--- src/rtl/cpu_ctrl_pkg.sv ---
// Shared constants for the hardwired control sequencer: opcodes,
// IR field positions, FSM state and instruction-class enums.
package cpu_ctrl_pkg;

  localparam int OP_LO = 27;
  localparam int RA_LO = 23;
  localparam int RB_LO = 19;
  localparam int RC_LO = 15;
  localparam int RF_W  = 4;

  localparam logic [4:0] OP_ADD  = 5'b00000;
  localparam logic [4:0] OP_SUB  = 5'b00001;
  localparam logic [4:0] OP_AND  = 5'b00010;
  localparam logic [4:0] OP_OR   = 5'b00011;
  localparam logic [4:0] OP_SHR  = 5'b00100;
  localparam logic [4:0] OP_SHRA = 5'b00101;
  localparam logic [4:0] OP_SHL  = 5'b00110;
  localparam logic [4:0] OP_ROR  = 5'b00111;
  localparam logic [4:0] OP_ROL  = 5'b01000;
  localparam logic [4:0] OP_MUL  = 5'b01001;
  localparam logic [4:0] OP_DIV  = 5'b01010;
  localparam logic [4:0] OP_NEG  = 5'b01011;
  localparam logic [4:0] OP_NOT  = 5'b01100;
  localparam logic [4:0] OP_NOP  = 5'b11010;
  localparam logic [4:0] OP_HALT = 5'b11011;

  typedef enum logic [3:0] {
    S_IDLE,
    S_T0,
    S_T1,
    S_T2,
    S_T3,
    S_T4,
    S_T5,
    S_T6,
    S_HALT
  } state_e;

  typedef enum logic [2:0] {
    C_BIN,
    C_MULDIV,
    C_UNARY,
    C_NOP,
    C_HALT,
    C_ILL
  } cls_e;

endpackage

--- src/rtl/instr_decoder.sv ---
// Combinational opcode classifier.
// Ports: opcode in (OPW bits), cls out (instruction class).
import cpu_ctrl_pkg::*;

module instr_decoder #(
  parameter int OPW = 5
) (
  input  logic [OPW-1:0] opcode,
  output cls_e           cls
);

  always_comb begin
    cls = C_ILL;
    unique case (1'b1)
      (opcode <= OP_ROL):
        cls = C_BIN;
      (opcode == OP_MUL) || (opcode == OP_DIV):
        cls = C_MULDIV;
      (opcode == OP_NEG) || (opcode == OP_NOT):
        cls = C_UNARY;
      (opcode == OP_NOP):
        cls = C_NOP;
      (opcode == OP_HALT):
        cls = C_HALT;
      default:
        cls = C_ILL;
    endcase
  end

endmodule

--- src/rtl/control_sequencer.sv ---
// Hardwired fetch/execute control unit for the single-bus datapath.
// Ports: clk, clr (sync active-low), run, ir, mem_ready in; one-hot
// R_rd/R_wrt, bus drivers, register loads, IncPC, Read, op_sel,
// halted and illegal out.
import cpu_ctrl_pkg::*;

module control_sequencer #(
  parameter int NREG = 16,
  parameter int OPW  = 5
) (
  input  logic            clk,
  input  logic            clr,
  input  logic            run,
  input  logic [31:0]     ir,
  input  logic            mem_ready,
  output logic [NREG-1:0] R_rd,
  output logic [NREG-1:0] R_wrt,
  output logic            PC_out,
  output logic            MDR_out,
  output logic            Zlo_out,
  output logic            Zhi_out,
  output logic            MAR_rd,
  output logic            PC_rd,
  output logic            MDR_rd,
  output logic            IR_rd,
  output logic            Y_rd,
  output logic            Zlo_rd,
  output logic            Zhi_rd,
  output logic            HI_rd,
  output logic            LO_rd,
  output logic            IncPC,
  output logic            Read,
  output logic [OPW-1:0]  op_sel,
  output logic            halted,
  output logic            illegal
);

  function automatic logic [NREG-1:0] onehot(
    input logic [RF_W-1:0] f
  );
    onehot = '0;
    for (int i = 0; i < NREG; i++)
      if (f == RF_W'(i)) onehot[i] = 1'b1;
  endfunction

  state_e          state_q;
  state_e          state_d;
  state_e          eoi;
  cls_e            cls;
  logic            ill_q;
  logic [OPW-1:0]  opcode;
  logic [NREG-1:0] oh_a;
  logic [NREG-1:0] oh_b;
  logic [NREG-1:0] oh_c;
  logic            alu2;
  logic            unused_ir;

  assign opcode    = ir[OP_LO +: OPW];
  assign oh_a      = onehot(ir[RA_LO +: RF_W]);
  assign oh_b      = onehot(ir[RB_LO +: RF_W]);
  assign oh_c      = onehot(ir[RC_LO +: RF_W]);
  assign unused_ir = ^ir[RC_LO-1:0];
  assign alu2      = (cls == C_BIN) || (cls == C_MULDIV);
  assign eoi       = run ? S_T0 : S_IDLE;

  instr_decoder #(
    .OPW(OPW)
  ) u_dec (
    .opcode(opcode),
    .cls   (cls)
  );

  always_ff @(posedge clk) begin
    if (!clr) begin
      state_q <= S_IDLE;
      ill_q   <= 1'b0;
    end else begin
      state_q <= state_d;
      // flagged at the end of T2, seen for one cycle after it
      ill_q   <= (state_q == S_T2) && (cls == C_ILL);
    end
  end

  always_comb begin
    state_d = state_q;
    unique case (state_q)
      S_IDLE: state_d = run ? S_T0 : S_IDLE;
      S_T0:   state_d = S_T1;
      S_T1:   state_d = mem_ready ? S_T2 : S_T1;
      S_T2: begin
        unique case (cls)
          C_HALT:      state_d = S_HALT;
          C_NOP, C_ILL: state_d = eoi;
          default:     state_d = S_T3;
        endcase
      end
      S_T3: begin
        if (cls == C_UNARY)
          state_d = S_T5;
        else if (alu2)
          state_d = S_T4;
        else
          state_d = eoi;
      end
      S_T4: state_d = alu2 ? S_T5 : eoi;
      S_T5: state_d = (cls == C_MULDIV) ? S_T6 : eoi;
      S_T6: state_d = eoi;
      S_HALT: state_d = S_HALT;
      default: state_d = S_IDLE;
    endcase
  end

  always_comb begin
    R_rd    = '0;
    R_wrt   = '0;
    PC_out  = 1'b0;
    MDR_out = 1'b0;
    Zlo_out = 1'b0;
    Zhi_out = 1'b0;
    MAR_rd  = 1'b0;
    PC_rd   = 1'b0;
    MDR_rd  = 1'b0;
    IR_rd   = 1'b0;
    Y_rd    = 1'b0;
    Zlo_rd  = 1'b0;
    Zhi_rd  = 1'b0;
    HI_rd   = 1'b0;
    LO_rd   = 1'b0;
    IncPC   = 1'b0;
    Read    = 1'b0;
    op_sel  = '0;
    halted  = 1'b0;
    illegal = ill_q;
    unique case (state_q)
      S_T0: begin
        PC_out = 1'b1;
        MAR_rd = 1'b1;
        IncPC  = 1'b1;
      end
      S_T1: begin
        Read   = 1'b1;
        MDR_rd = 1'b1;
      end
      S_T2: begin
        MDR_out = 1'b1;
        IR_rd   = 1'b1;
      end
      S_T3: begin
        if (alu2) begin
          R_wrt = oh_b;
          Y_rd  = 1'b1;
        end else if (cls == C_UNARY) begin
          R_wrt  = oh_b;
          op_sel = opcode;
          Zlo_rd = 1'b1;
        end
      end
      S_T4: begin
        if (alu2) begin
          R_wrt  = oh_c;
          op_sel = opcode;
          Zlo_rd = 1'b1;
          Zhi_rd = (cls == C_MULDIV);
        end
      end
      S_T5: begin
        if (cls == C_MULDIV) begin
          Zlo_out = 1'b1;
          LO_rd   = 1'b1;
        end else if ((cls == C_BIN) || (cls == C_UNARY)) begin
          Zlo_out = 1'b1;
          R_rd    = oh_a;
        end
      end
      S_T6: begin
        if (cls == C_MULDIV) begin
          Zhi_out = 1'b1;
          HI_rd   = 1'b1;
        end
      end
      S_HALT: halted = 1'b1;
      default: ;
    endcase
  end

endmodule

--- config.mk ---
export PLATFORM = ihp-sg13g2
export DESIGN_NAME = control_sequencer
export DESIGN_NICKNAME = d
export VERILOG_FILES = /design/src/rtl/cpu_ctrl_pkg.sv /design/src/rtl/instr_decoder.sv /design/src/rtl/control_sequencer.sv
export SDC_FILE = /design/constraint.sdc
export NUM_CORES = 1
export LEC_CHECK = 0
export ABC_AREA = 1
export BUFFER_PORTS_ARGS = -buffer_cell sg13g2_buf_1
export CORE_MARGIN = 20
export CORE_UTILIZATION = 33
export CTS_BUF_LIST = sg13g2_buf_4 sg13g2_buf_8
export DETAILED_ROUTE_END_ITERATION = 6
export PLACE_DENSITY = 0.63
export SYNTH_ARGS = -nofsm -noshare
export SYNTH_HDL_FRONTEND = slang
export SYNTH_SLANG_ARGS = --single-unit
export TNS_END_PERCENT = 1
--- constraint.sdc ---
create_clock -name clk -period 1.9 [get_ports clk]
set_input_delay 0.475 -clock clk [delete_from_list [all_inputs] [get_ports clk]]
set_output_delay 0.475 -clock clk [all_outputs]
set_load 0.05 [all_outputs]
==> impl_results.md, run 1 <==
* Run status: complete, but fails checks
* Failing checks: setup timing
* Well Taps at 0
* Startpoint types: primary input
* Die X at 114 µm
* Most frequent cells in the layout: buf_1, buf_8, nand3_1, inv_1, o21ai_1
* Ports at 90
* Metal4 WL at 378 µm
* Static leakage at 132 nW
* Psw at between 0.0001 and 0.00015 W
* Final WL at 6960 µm
* Commonest non-fill, non-tap cell in the layout: buf_1
* Filler instances at roughly 250
* CTS tree: built
* First-pass DRT Iterations at 4
* Via count at 1,665
* Mapped Area at 1790 µm²
* Initial DRC Count at 113
* Crit path kind: primary input to output port
* Max-fanout violation count at 0
* Reg2reg setup slack at ~0.68 ns
* Simple-gate area share of the yosys netlist at 0.582
* Metal2 Wirelength at 3470 µm
* CTS Sinks at 5
* Critical Path RT at 1.42 ns
* Dpl cells at 286
* Final-report hold violation count at 0
* Max Clk Rate at between 0.5 and 0.6 GHz
* Area grow syn2layout at 98.3%
* Reg power frac at 0.401
* Worst-Margin Slew at 0.302 ns
* R2r worst-path depth at 8
* Power per cell area at between 100 and 150 nW/µm²
* Count of pins over their slew limit at 0
* CTS clock-pin slew for the worst setup and hold paths at 0.03 ns
* Worst Clk Skew at 0.000731 ns
* Count of final setup violators at 26
* Hold path cells at 2
* Nets at 348
* RSZ-0062 raised after global routing: true
* Max Buffers Root-to-Sink at 2
* FF-to-FF Start: state_q[0]
* Final setup margin at -0.0449 ns
* Synth cell types at 23
* DRC Markers at 0
* CP Data Arrival Time at 1.47 ns
* Initial antenna violation count at 0
* Share of the synthesized area in the top cell type at 0.177
* Post-layout min period at 1.94 ns
* #FFs+latches synth at 5
* Clock latency on the worst-skew pair at ~0.16 ns
* First-pass GRT wire length at 9950 µm
* P_int at between 0.0002 and 0.0003 W
* Port Buffers at 72
* Antenna-violating nets left at 0
* Hold Crit Start: state_q[3]
* Root buffer cell: buf_4
* Hold EP: state_q[3]
* Remaining global-route overflow at 0
* Main synth FF type: dfrbpq_1
* R2r endpoint: state_q[1]
* Sequential fraction of the synthesis area at 0.137
* Tcrit/Tclk final at 1.02
* Syn Inst Count at 188
* Share of layout cells above drive strength 1 at 0.325
* Die footprint at 12,900 µm²
* DR WL Metal3 at 3120 µm
* Pre-CTS setup slack at -0.0938 ns
* Worst Path Max Fanout at 5
* Antenna diode count at 0
* Worst Hold Class: flip-flop to flip-flop
* Largest net degree at the start of global routing at 9
* Setup crit end kind: output port
* Clock share of power at 0.231
* Ys Warns at 1
* GRT Total Usage at 0.0692
* Vias in the first global route at 1,598
* Maxcap violations at 0
* Fin cells at 311
* Die height at 114 µm
* Synth area leaders: nand3_1, dfrbpq_1, nor2_1, o21ai_1, nand2_1
* Compound-cell area share of the yosys netlist at 0.138
* Largest family of logic cells by synthesized area: simple AND/OR/NAND/NOR gates
* H-tree depth at 1
* HPWL Detailed at 5280 µm
* Relative slew slack at 0.880
* Logic pwr share at 0.368
* Starting Density at 0.358
* Post-synthesis mux area share at 0
* Avg Cell Area, Syn at 9.52 µm²
* Max IR drop VDD at 0.463 mV
* Vias/cell at approximately 5.4
* Area leader, netlist: nand3_1
* TritonCTS Buffers at 3
* Gpl congestion at 0.569
* Wire per inst at 22.4 µm
* Row count at 18
* Switching share of power at 0.322
* XOR/XNOR share of the synthesized area at 0
* Core ar. at 5000 µm²
==> power groups by stage <==
stage | combinational, W | clock [W] | sequential, W
2_1_floorplan | 0.0000772 | 0 | 0.000153
6_report | 0.000139 | 0.0000878 | 0.000152
5_1_grt | 0.000153 | 0.0000973 | 0.000152
4_1_cts | 0.000123 | 0.0000891 | 0.000152
3_3_place_gp | 0.000110 | 0 | 0.000153
3_5_place_dp | 0.000111 | 0 | 0.000153
==> how the worst max path moves through the flow <==
| stage | start | endpoint | slack [ns] | depth (start not counted) |
|---|---|---|---|---|
| 3_3_place_gp | ir[27] | R_wrt[9] | -0.06 | 11 |
| 3_5_place_dp | ir[28] | R_wrt[8] | -0.09 | 11 |
| 2_1_floorplan | ir[29] | R_wrt[0] | -0.04 | 9 |
| 6_report | ir[30] | R_wrt[7] | -0.04 | 10 |
| 5_1_grt | ir[30] | R_wrt[9] | -0.15 | 10 |
| 4_1_cts | ir[28] | R_wrt[8] | -0.04 | 11 |
==> per-stage QoR <==
step	utilization	hold WS [ns]	power (W)	area, µm²	TNS (ns)
3_5_place_dp	0.627	0.355	0.000264	3130	-1.23
4_1_cts	0.674	0.363	0.000364	3370	-0.279
6_report	0.710	0.365	0.000379	3550	-0.554
5_1_grt	0.710	0.410	0.000402	3550	-3.35
2_1_floorplan	-	0.322	0.000230	1830	-0.605
3_3_place_gp	0.627	0.342	0.000263	3130	-0.792
==> registers in the layout, indices dropped and copies added, names as in the netlist <==
name and count:
state_q 4, illegal 1
==> critical path: stages <==
cell and delay, ns:
buf_1 0.08, nand2_2 0.08, nor2_2 0.09, nand2_2 0.07, nand2_2 0.07, nand2_2 0.10
nor3_2 0.16, nand3_1 0.11, o21ai_1 0.09, buf_8 0.13
==> cell type report <==
cell class | count | area, µm² | share of cell area
inverter | 26 | 152 | 0.0430
clock inverter | 1 | 5.44 | 0.00153
multi-input combinational | 146 | 1390 | 0.393
tie | 7 | 50.8 | 0.0143
sequential | 5 | 245 | 0.0691
clock buffer | 3 | 43.5 | 0.0123
timing repair buffer | 123 | 1660 | 0.467
==> kinds of logic (layout without fill, tap and decap cells) <==
| logic type | Yosys count | count (layout) |
|---|---|---|
| AOI/OAI and AO/OA | 27 | 27 |
| buffers and inverters | 35 | 153 |
| DFF | 5 | 5 |
| other | 2 | 7 |
| and+or+nand+nor | 119 | 119 |
==> Yosys cell counts, types with 3 or more instances <==
master    instances
nand3_1          35
nor2_1           32
inv_1            22
nand2_1          20
o21ai_1          20
buf_1             7
nand2_2           7
a21oi_1           6
nor2b_1           6
dfrbpq_1          5
nand2b_1          5
nor3_2            5
nor3_1            4
inv_2             3
nor2_2            3
==> repair_timing <==
| action | CTS | global route |
|---|---|---|
| endpoints found under the setup margin | 20 | 37 |
| gates resized for setup | 9 | 26 |
| hold buffers | 0 | 0 |
| gates cloned | 0 | 0 |
| pin swaps | 7 | 16 |
| endpoints found under the hold margin | 0 | 0 |
| setup buffers | 16 | 7 |
==> per-layer routing <==
layer,part of all wire,vias to the layer above,global-route usage
Metal1,-,850,-
Metal2,0.50,750,0.165
Metal3,0.45,65,0.116
Metal4,0.054,0,0.00189
Metal5,0,-,0
Note: power is estimated with default switching activity, not from simulation.
==> run 2: changes to the inputs <==
--- a/config.mk
+++ b/config.mk
@@ -12,6 +12,7 @@
 export CTS_BUF_LIST = sg13g2_buf_4 sg13g2_buf_8
 export DETAILED_ROUTE_END_ITERATION = 6
 export PLACE_DENSITY = 0.63
+export REMOVE_ABC_BUFFERS = 1
 export SYNTH_ARGS = -nofsm -noshare
 export SYNTH_HDL_FRONTEND = slang
 export SYNTH_SLANG_ARGS = --single-unit
==> constraint.sdc (replaced) <==
create_clock -name clk -period 2.5 [get_ports clk]
set_input_delay 0.625 -clock clk [delete_from_list [all_inputs] [get_ports clk]]
set_output_delay 0.625 -clock clk [all_outputs]
set_load 0.05 [all_outputs]
==> impl_results.md, run 2 (synthesized netlist as in run 1, its figures left out) <==
* Run status: finished clean
* Critical Path RT at 1.88 ns (+0.46 ns)
* Setup crit end kind: output port
* Initial DRC Count at 51 (-55%)
* Vias in the first global route at 1,332 (-17%)
* Row count at 18 (unchanged)
* Setup bufs post-CTS at 0 (-16)
* Die footprint at 12,900 µm² (unchanged)
* Die X at 114 µm (unchanged)
* Well Taps at 0 (unchanged)
* Max Clk Rate at 0.417 GHz
* Worst Path Max Fanout at 4 (-1)
* Final-report hold violation count at 0 (unchanged)
* Commonest non-fill, non-tap cell in the layout: buf_1
* RSZ-0062 raised after global routing: false
* CTS tree: built
* Via count at 1,397 (-16%)
* Crit path launch: ir[27]
* Maxcap violations at 0 (unchanged)
* Fin area at 2630 µm² (-26%)
* Count of final setup violators at 0 (-100%)
* Final WL at 5490 µm (-21%)
* Worst-Margin Slew at 0.247 ns (-0.0544 ns)
* Reg power frac at 0.443 (+0.042)
* Switching share of power at 0.310 (-0.0117)
* Cts hold-fix bufs at 0 (unchanged)
* Buf+Inv Stages, Crit Path at 2 (unchanged)
* Static leakage at 162 nW (+23%)
* Port Buffers at 72 (unchanged)
* Post-layout min period at 2.40 ns
* Max IR drop VDD at 0.403 mV (-13%)
* Antenna-violating nets left at 0 (unchanged)
* HPWL Detailed at 4910 µm (-6.9%)
* Max Buffers Root-to-Sink at 2 (unchanged)
* GRT Total Usage at 0.0575 (-0.0117)
* Clock latency on the worst-skew pair at 0.16 ns (about the same)
* Initial antenna violation count at 0 (unchanged)
* TritonCTS Buffers at 3 (unchanged)
* Worst Clk Skew at 0.000714 ns (-0.0000170 ns)
* Post_cts resized at 0 (-9)
* Nets at 304 (-13%)
* CTS Sinks at 5 (unchanged)
* Worst stage delay on the critical path at 0.21 ns (+0.05 ns)
* Max FFs per register at 4 (unchanged)
* Relative slew slack at 0.901 (+0.0217)
* Fin Setup TNS at 0 ns (+0.554 ns)
* Root buffer cell: buf_4
* First-pass GRT wire length at 8220 µm (-17%)
* Area grow syn2layout at 46.9%
* Die height at 114 µm (unchanged)
* Worst-path cell chain: buf_1 -> nor2_2 -> nand2_1 -> nand2_1 -> nand2_1 -> nand2_2 -> nand2_1 -> nand2_2 -> nand3_1 -> o21ai_1 -> buf_8
* FF-to-FF Start: state_q[3]
* Fin cells at 267 (-14%)
* Tcrit/Tclk final at 0.960
* Crit path kind: primary input to output port
* Max-fanout violation count at 0 (unchanged)
* CP most frequent cell: nand2_1
* Psw at 0.0000807 W (-34%)
* Remaining global-route overflow at 0 (unchanged)
* Dpl cells at 262 (-8.4%)
* DRC Markers at 0 (unchanged)
* Worst Hold Class: flip-flop to flip-flop
* Wire per inst at 20.6 µm (-8.2%)
* Biggest register: state_q
* Count of pins over their slew limit at 0 (unchanged)
* Family with the most delay on the worst path: simple AND/OR/NAND/NOR gates
* Core ar. at 5000 µm² (unchanged)
* Share of layout cells above drive strength 1 at 0.146 (-0.179)
* Ports at 90 (unchanged)
* Vias/cell at 5.23 (-2.3%)
* Startpoint types: primary input
* Gpl congestion at 0.563 (-0.99%)
* Largest net degree at the start of global routing at 9 (unchanged)
* Logic pwr share at 0.305 (-0.063)
* Most frequent cells in the layout: buf_1, nand3_1, nor2_1, inv_1
* Clock share of power at 0.251 (+0.020)
* CP Data Arrival Time at 1.78 ns (+0.31 ns)
* Crit-path slowest cell: o21ai_1
* Power per cell area at 99.0 nW/µm² (-7.4%)
* H-tree depth at 1 (unchanged)
* Post-DP Area at 2560 µm² (-18%)
* First-pass DRT Iterations at 5 (+1)
* Hold Crit Start: state_q[3]
* Antenna diode count at 0 (unchanged)
* Starting Density at 0.358 (unchanged)
* P_int at 0.000179 W (-30%)
* CTS clock-pin slew for the worst setup and hold paths at 0.03 ns (about the same)
## run 2: changes by cell type in the layout (fill, tap and decap cells not counted), sizes merged
cell and delta:
buf -44
## run 2: worst min-delay path, stage by stage (launching register included)
cell	delay, ns
dfrbpq_1	0.18
inv_1	0.07
a21oi_1	0.07
## run 2: power groups by stage
stage	clock network [W]	logic, W	registers (W)
2_1_floorplan	0	0.0000519	0.000116
3_3_place_gp	0	0.0000780	0.000116
4_1_cts	0.0000669	0.0000793	0.000115
3_5_place_dp	0	0.0000790	0.000116
6_report	0.0000654	0.0000794	0.000115
5_1_grt	0.0000735	0.0000872	0.000115
## run 2: final timing paths
kind         slack [ns]  cells after the start    endpoint
max                 0.1                     11    R_wrt[9]
min reg2reg        0.36                      2  state_q[3]
min                0.36                      2  state_q[3]
max reg2reg        1.43                      8  state_q[1]
## run 2: cell type report
class | instances | area (µm²)
clock inverters | 1 | 5.44
multi-input cells | 146 | 1290
tie cells | 7 | 50.8
repair buffers | 79 | 842
clock buffers | 3 | 43.5
fillers | 325 | 2370
flip-flops and latches | 5 | 245
inverters | 26 | 152
## run 2: per-stage QoR
stage                     power, W   util  worst slack [ns]  hold WS (ns)
after floorplan           0.000168      -             0.251         0.322
final                     0.000260  0.526            0.0996         0.358
after global placement    0.000194  0.513             0.109         0.346
after detailed placement  0.000195  0.513             0.114         0.356
after CTS                 0.000262  0.523             0.105         0.365
after global routing      0.000276  0.526            0.0121         0.395
## run 2: layer usage
metal	vias to the layer above	wire, µm	global-route usage
Metal5	-	0	0
Metal3	28	2930	0.105
Metal4	0	104	0
Metal1	757	-	-
Metal2	612	2450	0.127
==> run 3: changes to the inputs <==
--- a/config.mk
+++ b/config.mk
@@ -7,11 +7,11 @@
 export LEC_CHECK = 0
 export ABC_AREA = 1
 export BUFFER_PORTS_ARGS = -buffer_cell sg13g2_buf_1
-export CORE_MARGIN = 20
-export CORE_UTILIZATION = 33
+export CORE_AREA = 20 20 83 86
 export CTS_BUF_LIST = sg13g2_buf_4 sg13g2_buf_8
 export DETAILED_ROUTE_END_ITERATION = 6
-export PLACE_DENSITY = 0.63
+export DIE_AREA = 0 0 103 106
+export PLACE_DENSITY = 0.87
 export REMOVE_ABC_BUFFERS = 1
 export SYNTH_ARGS = -nofsm -noshare
 export SYNTH_HDL_FRONTEND = slang
==> impl_results.md, run 3 (synthesized netlist as in run 1, its figures left out) <==
* Nets at 302 (-0.66%)
* FF-to-FF Start: state_q[1]
* Worst Hold Class: flip-flop to flip-flop
* Share of layout cells above drive strength 1 at 0.151 (+0.00488)
* Post-layout min period at 2.42 ns (+0.0172 ns)
* Row count at 16 (-2)
* Die footprint at 10,900 µm² (-15%)
* Tcrit/Tclk final at 0.967 (+0.00687)
* Worst Path Max Fanout at 4 (unchanged)
* CTS Sinks at 5 (unchanged)
* Initial antenna violation count at 0 (unchanged)
* Final hold slack at 0.359 ns (+0.00161 ns)
* Max IR drop VDD at 0.738 mV (+83%)
* Post-layout util at 0.693 (+0.167)
* Biggest register: state_q
* Critical Path RT at 1.88 ns (about the same)
* Fin area at 2620 µm² (-0.41%)
* Starting Density at 0.474 (+0.116)
* Static leakage at 92.3 nW (-43%)
* Post-DP Area at 2550 µm² (-0.57%)
* Antenna-violating nets left at 0 (unchanged)
* Core ar. at 3770 µm² (-24%)
* Wire per inst at 20.9 µm (+1.8%)
* Power per cell area at 101 nW/µm² (+1.6%)
* Largest net degree at the start of global routing at 9 (unchanged)
* Worst-Margin Slew at 0.237 ns (-0.0102 ns)
* TritonCTS Buffers at 3 (unchanged)
* Die X at 103 µm (-9.4%)
* Maxcap violations at 0 (unchanged)
* Clock latency on the worst-skew pair at 0.16 ns (about the same)
* H-tree depth at 1 (unchanged)
* Startpoint types: primary input
* Critical Path End: R_wrt[5]
* Antenna diode count at 0 (unchanged)
* Remaining global-route overflow at 0 (unchanged)
* Gpl congestion at 0.618 (+9.9%)
* Vias in the first global route at 1,411 (+5.9%)
* Well Taps at 0 (unchanged)
* Final WL at 5540 µm (+1.0%)
* CTS tree: built
* Worst Clk Skew at 0.00255 ns (+0.00184 ns)
* Max FFs per register at 4 (unchanged)
* First-pass DRT Iterations at 4 (-1)
* Commonest non-fill, non-tap cell in the layout: buf_1
* Reg2reg setup slack at 1.42 ns (about the same)
* Count of final setup violators at 0 (unchanged)
* R2r worst-path depth at 8 (unchanged)
* Count of pins over their slew limit at 0 (unchanged)
* Most frequent cells in the layout: buf_1, nand3_1, nor2_1, inv_1, o21ai_1
* Crit path launch: ir[27]
* Port Buffers at 72 (unchanged)
* CP Data Arrival Time at 1.79 ns (about the same)
* Final-report hold violation count at 0 (unchanged)
* Die height at 106 µm (-6.7%)
* Crit path kind: primary input to output port
* Ports at 90 (unchanged)
* Tot Pwr at 0.000263 W (+1.2%)
* Root buffer cell: buf_4
* Max Clk Rate at 0.414 GHz (-0.71%)
* First-pass GRT wire length at 8650 µm (+5.2%)
* Area grow syn2layout at 46.2%
* Setup crit end kind: output port
* Run status: finished clean
* GRT Total Usage at 0.0703 (+0.0128)
* Max Buffers Root-to-Sink at 2 (unchanged)
* HPWL Detailed at 4910 µm (-0.12%)
* Relative slew slack at 0.906 (+0.00407)
* Via count at 1,394 (-0.21%)
* Cts hold-fix bufs at 0 (unchanged)
* Max-fanout violation count at 0 (unchanged)
* Vias/cell at 5.26 (+0.54%)
* Fin Setup TNS at 0 ns (unchanged)
* DRC Markers at 0 (unchanged)
* R2r endpoint: state_q[1]
* CTS clock-pin slew for the worst setup and hold paths at 0.03 ns (about the same)
* Initial DRC Count at 84 (+65%)
* RSZ-0062 raised after global routing: true
[run 3: power breakdown]
| group | internal (W) | switching [W] |
|---|---|---|
| Clock | 0.0000449 | 0.0000223 |
| Combinational | 0.0000216 | 0.0000589 |
| Sequential | 0.000113 | 0.00000268 |
[run 3: area by class of cell]
cell class,count,area [µm²]
Multi-Input combinational cell,146,1290
Clock inverter,1,5.44
Clock buffer,3,43.5
Fill cell,202,1160
Tie cell,7,50.8
Sequential cell,5,245
Inverter,26,152
Timing Repair Buffer,77,827
[run 3: worst max-delay path: stages]
cell,delay [ns]
buf_1,0.09
nor2_2,0.11
nand2_1,0.09
nand2_1,0.04
nand2_1,0.09
nand2_2,0.07
nand2_1,0.10
nand2_2,0.07
nand3_1,0.18
o21ai_1,0.20
buf_8,0.13
[run 3: worst min-delay path by stage]
stage	startpoint	to	cells after the start
6_report	state_q[3]	state_q[3]	2
5_1_grt	state_q[3]	state_q[3]	2
3_3_place_gp	state_q[3]	state_q[3]	2
2_1_floorplan	state_q[3]	state_q[3]	2
4_1_cts	state_q[3]	state_q[3]	2
3_5_place_dp	state_q[3]	state_q[3]	2
[run 3: what timing repair did]
item                                    CTS  global route
resized for setup                         0             1
setup buffers                             0             1
endpoints found under the setup margin    0            10
endpoints found under the hold margin     0             0
[run 3: per-layer routing]
| layer | vias to the layer above | track usage | wire length (µm) |
|---|---|---|---|
| Metal5 | - | 0 | 45 |
| Metal4 | 4 | 0.00276 | 274 |
| Metal3 | 58 | 0.111 | 2490 |
| Metal2 | 574 | 0.178 | 2730 |
| Metal1 | 758 | - | - |
[run 3: metrics by stage]
step,setup WS (ns),instances
floorplan,0.251,184
global route,-0.0170,265
finish,0.0824,265
global placement,0.134,260
detailed placement,0.118,260
CTS,0.109,264
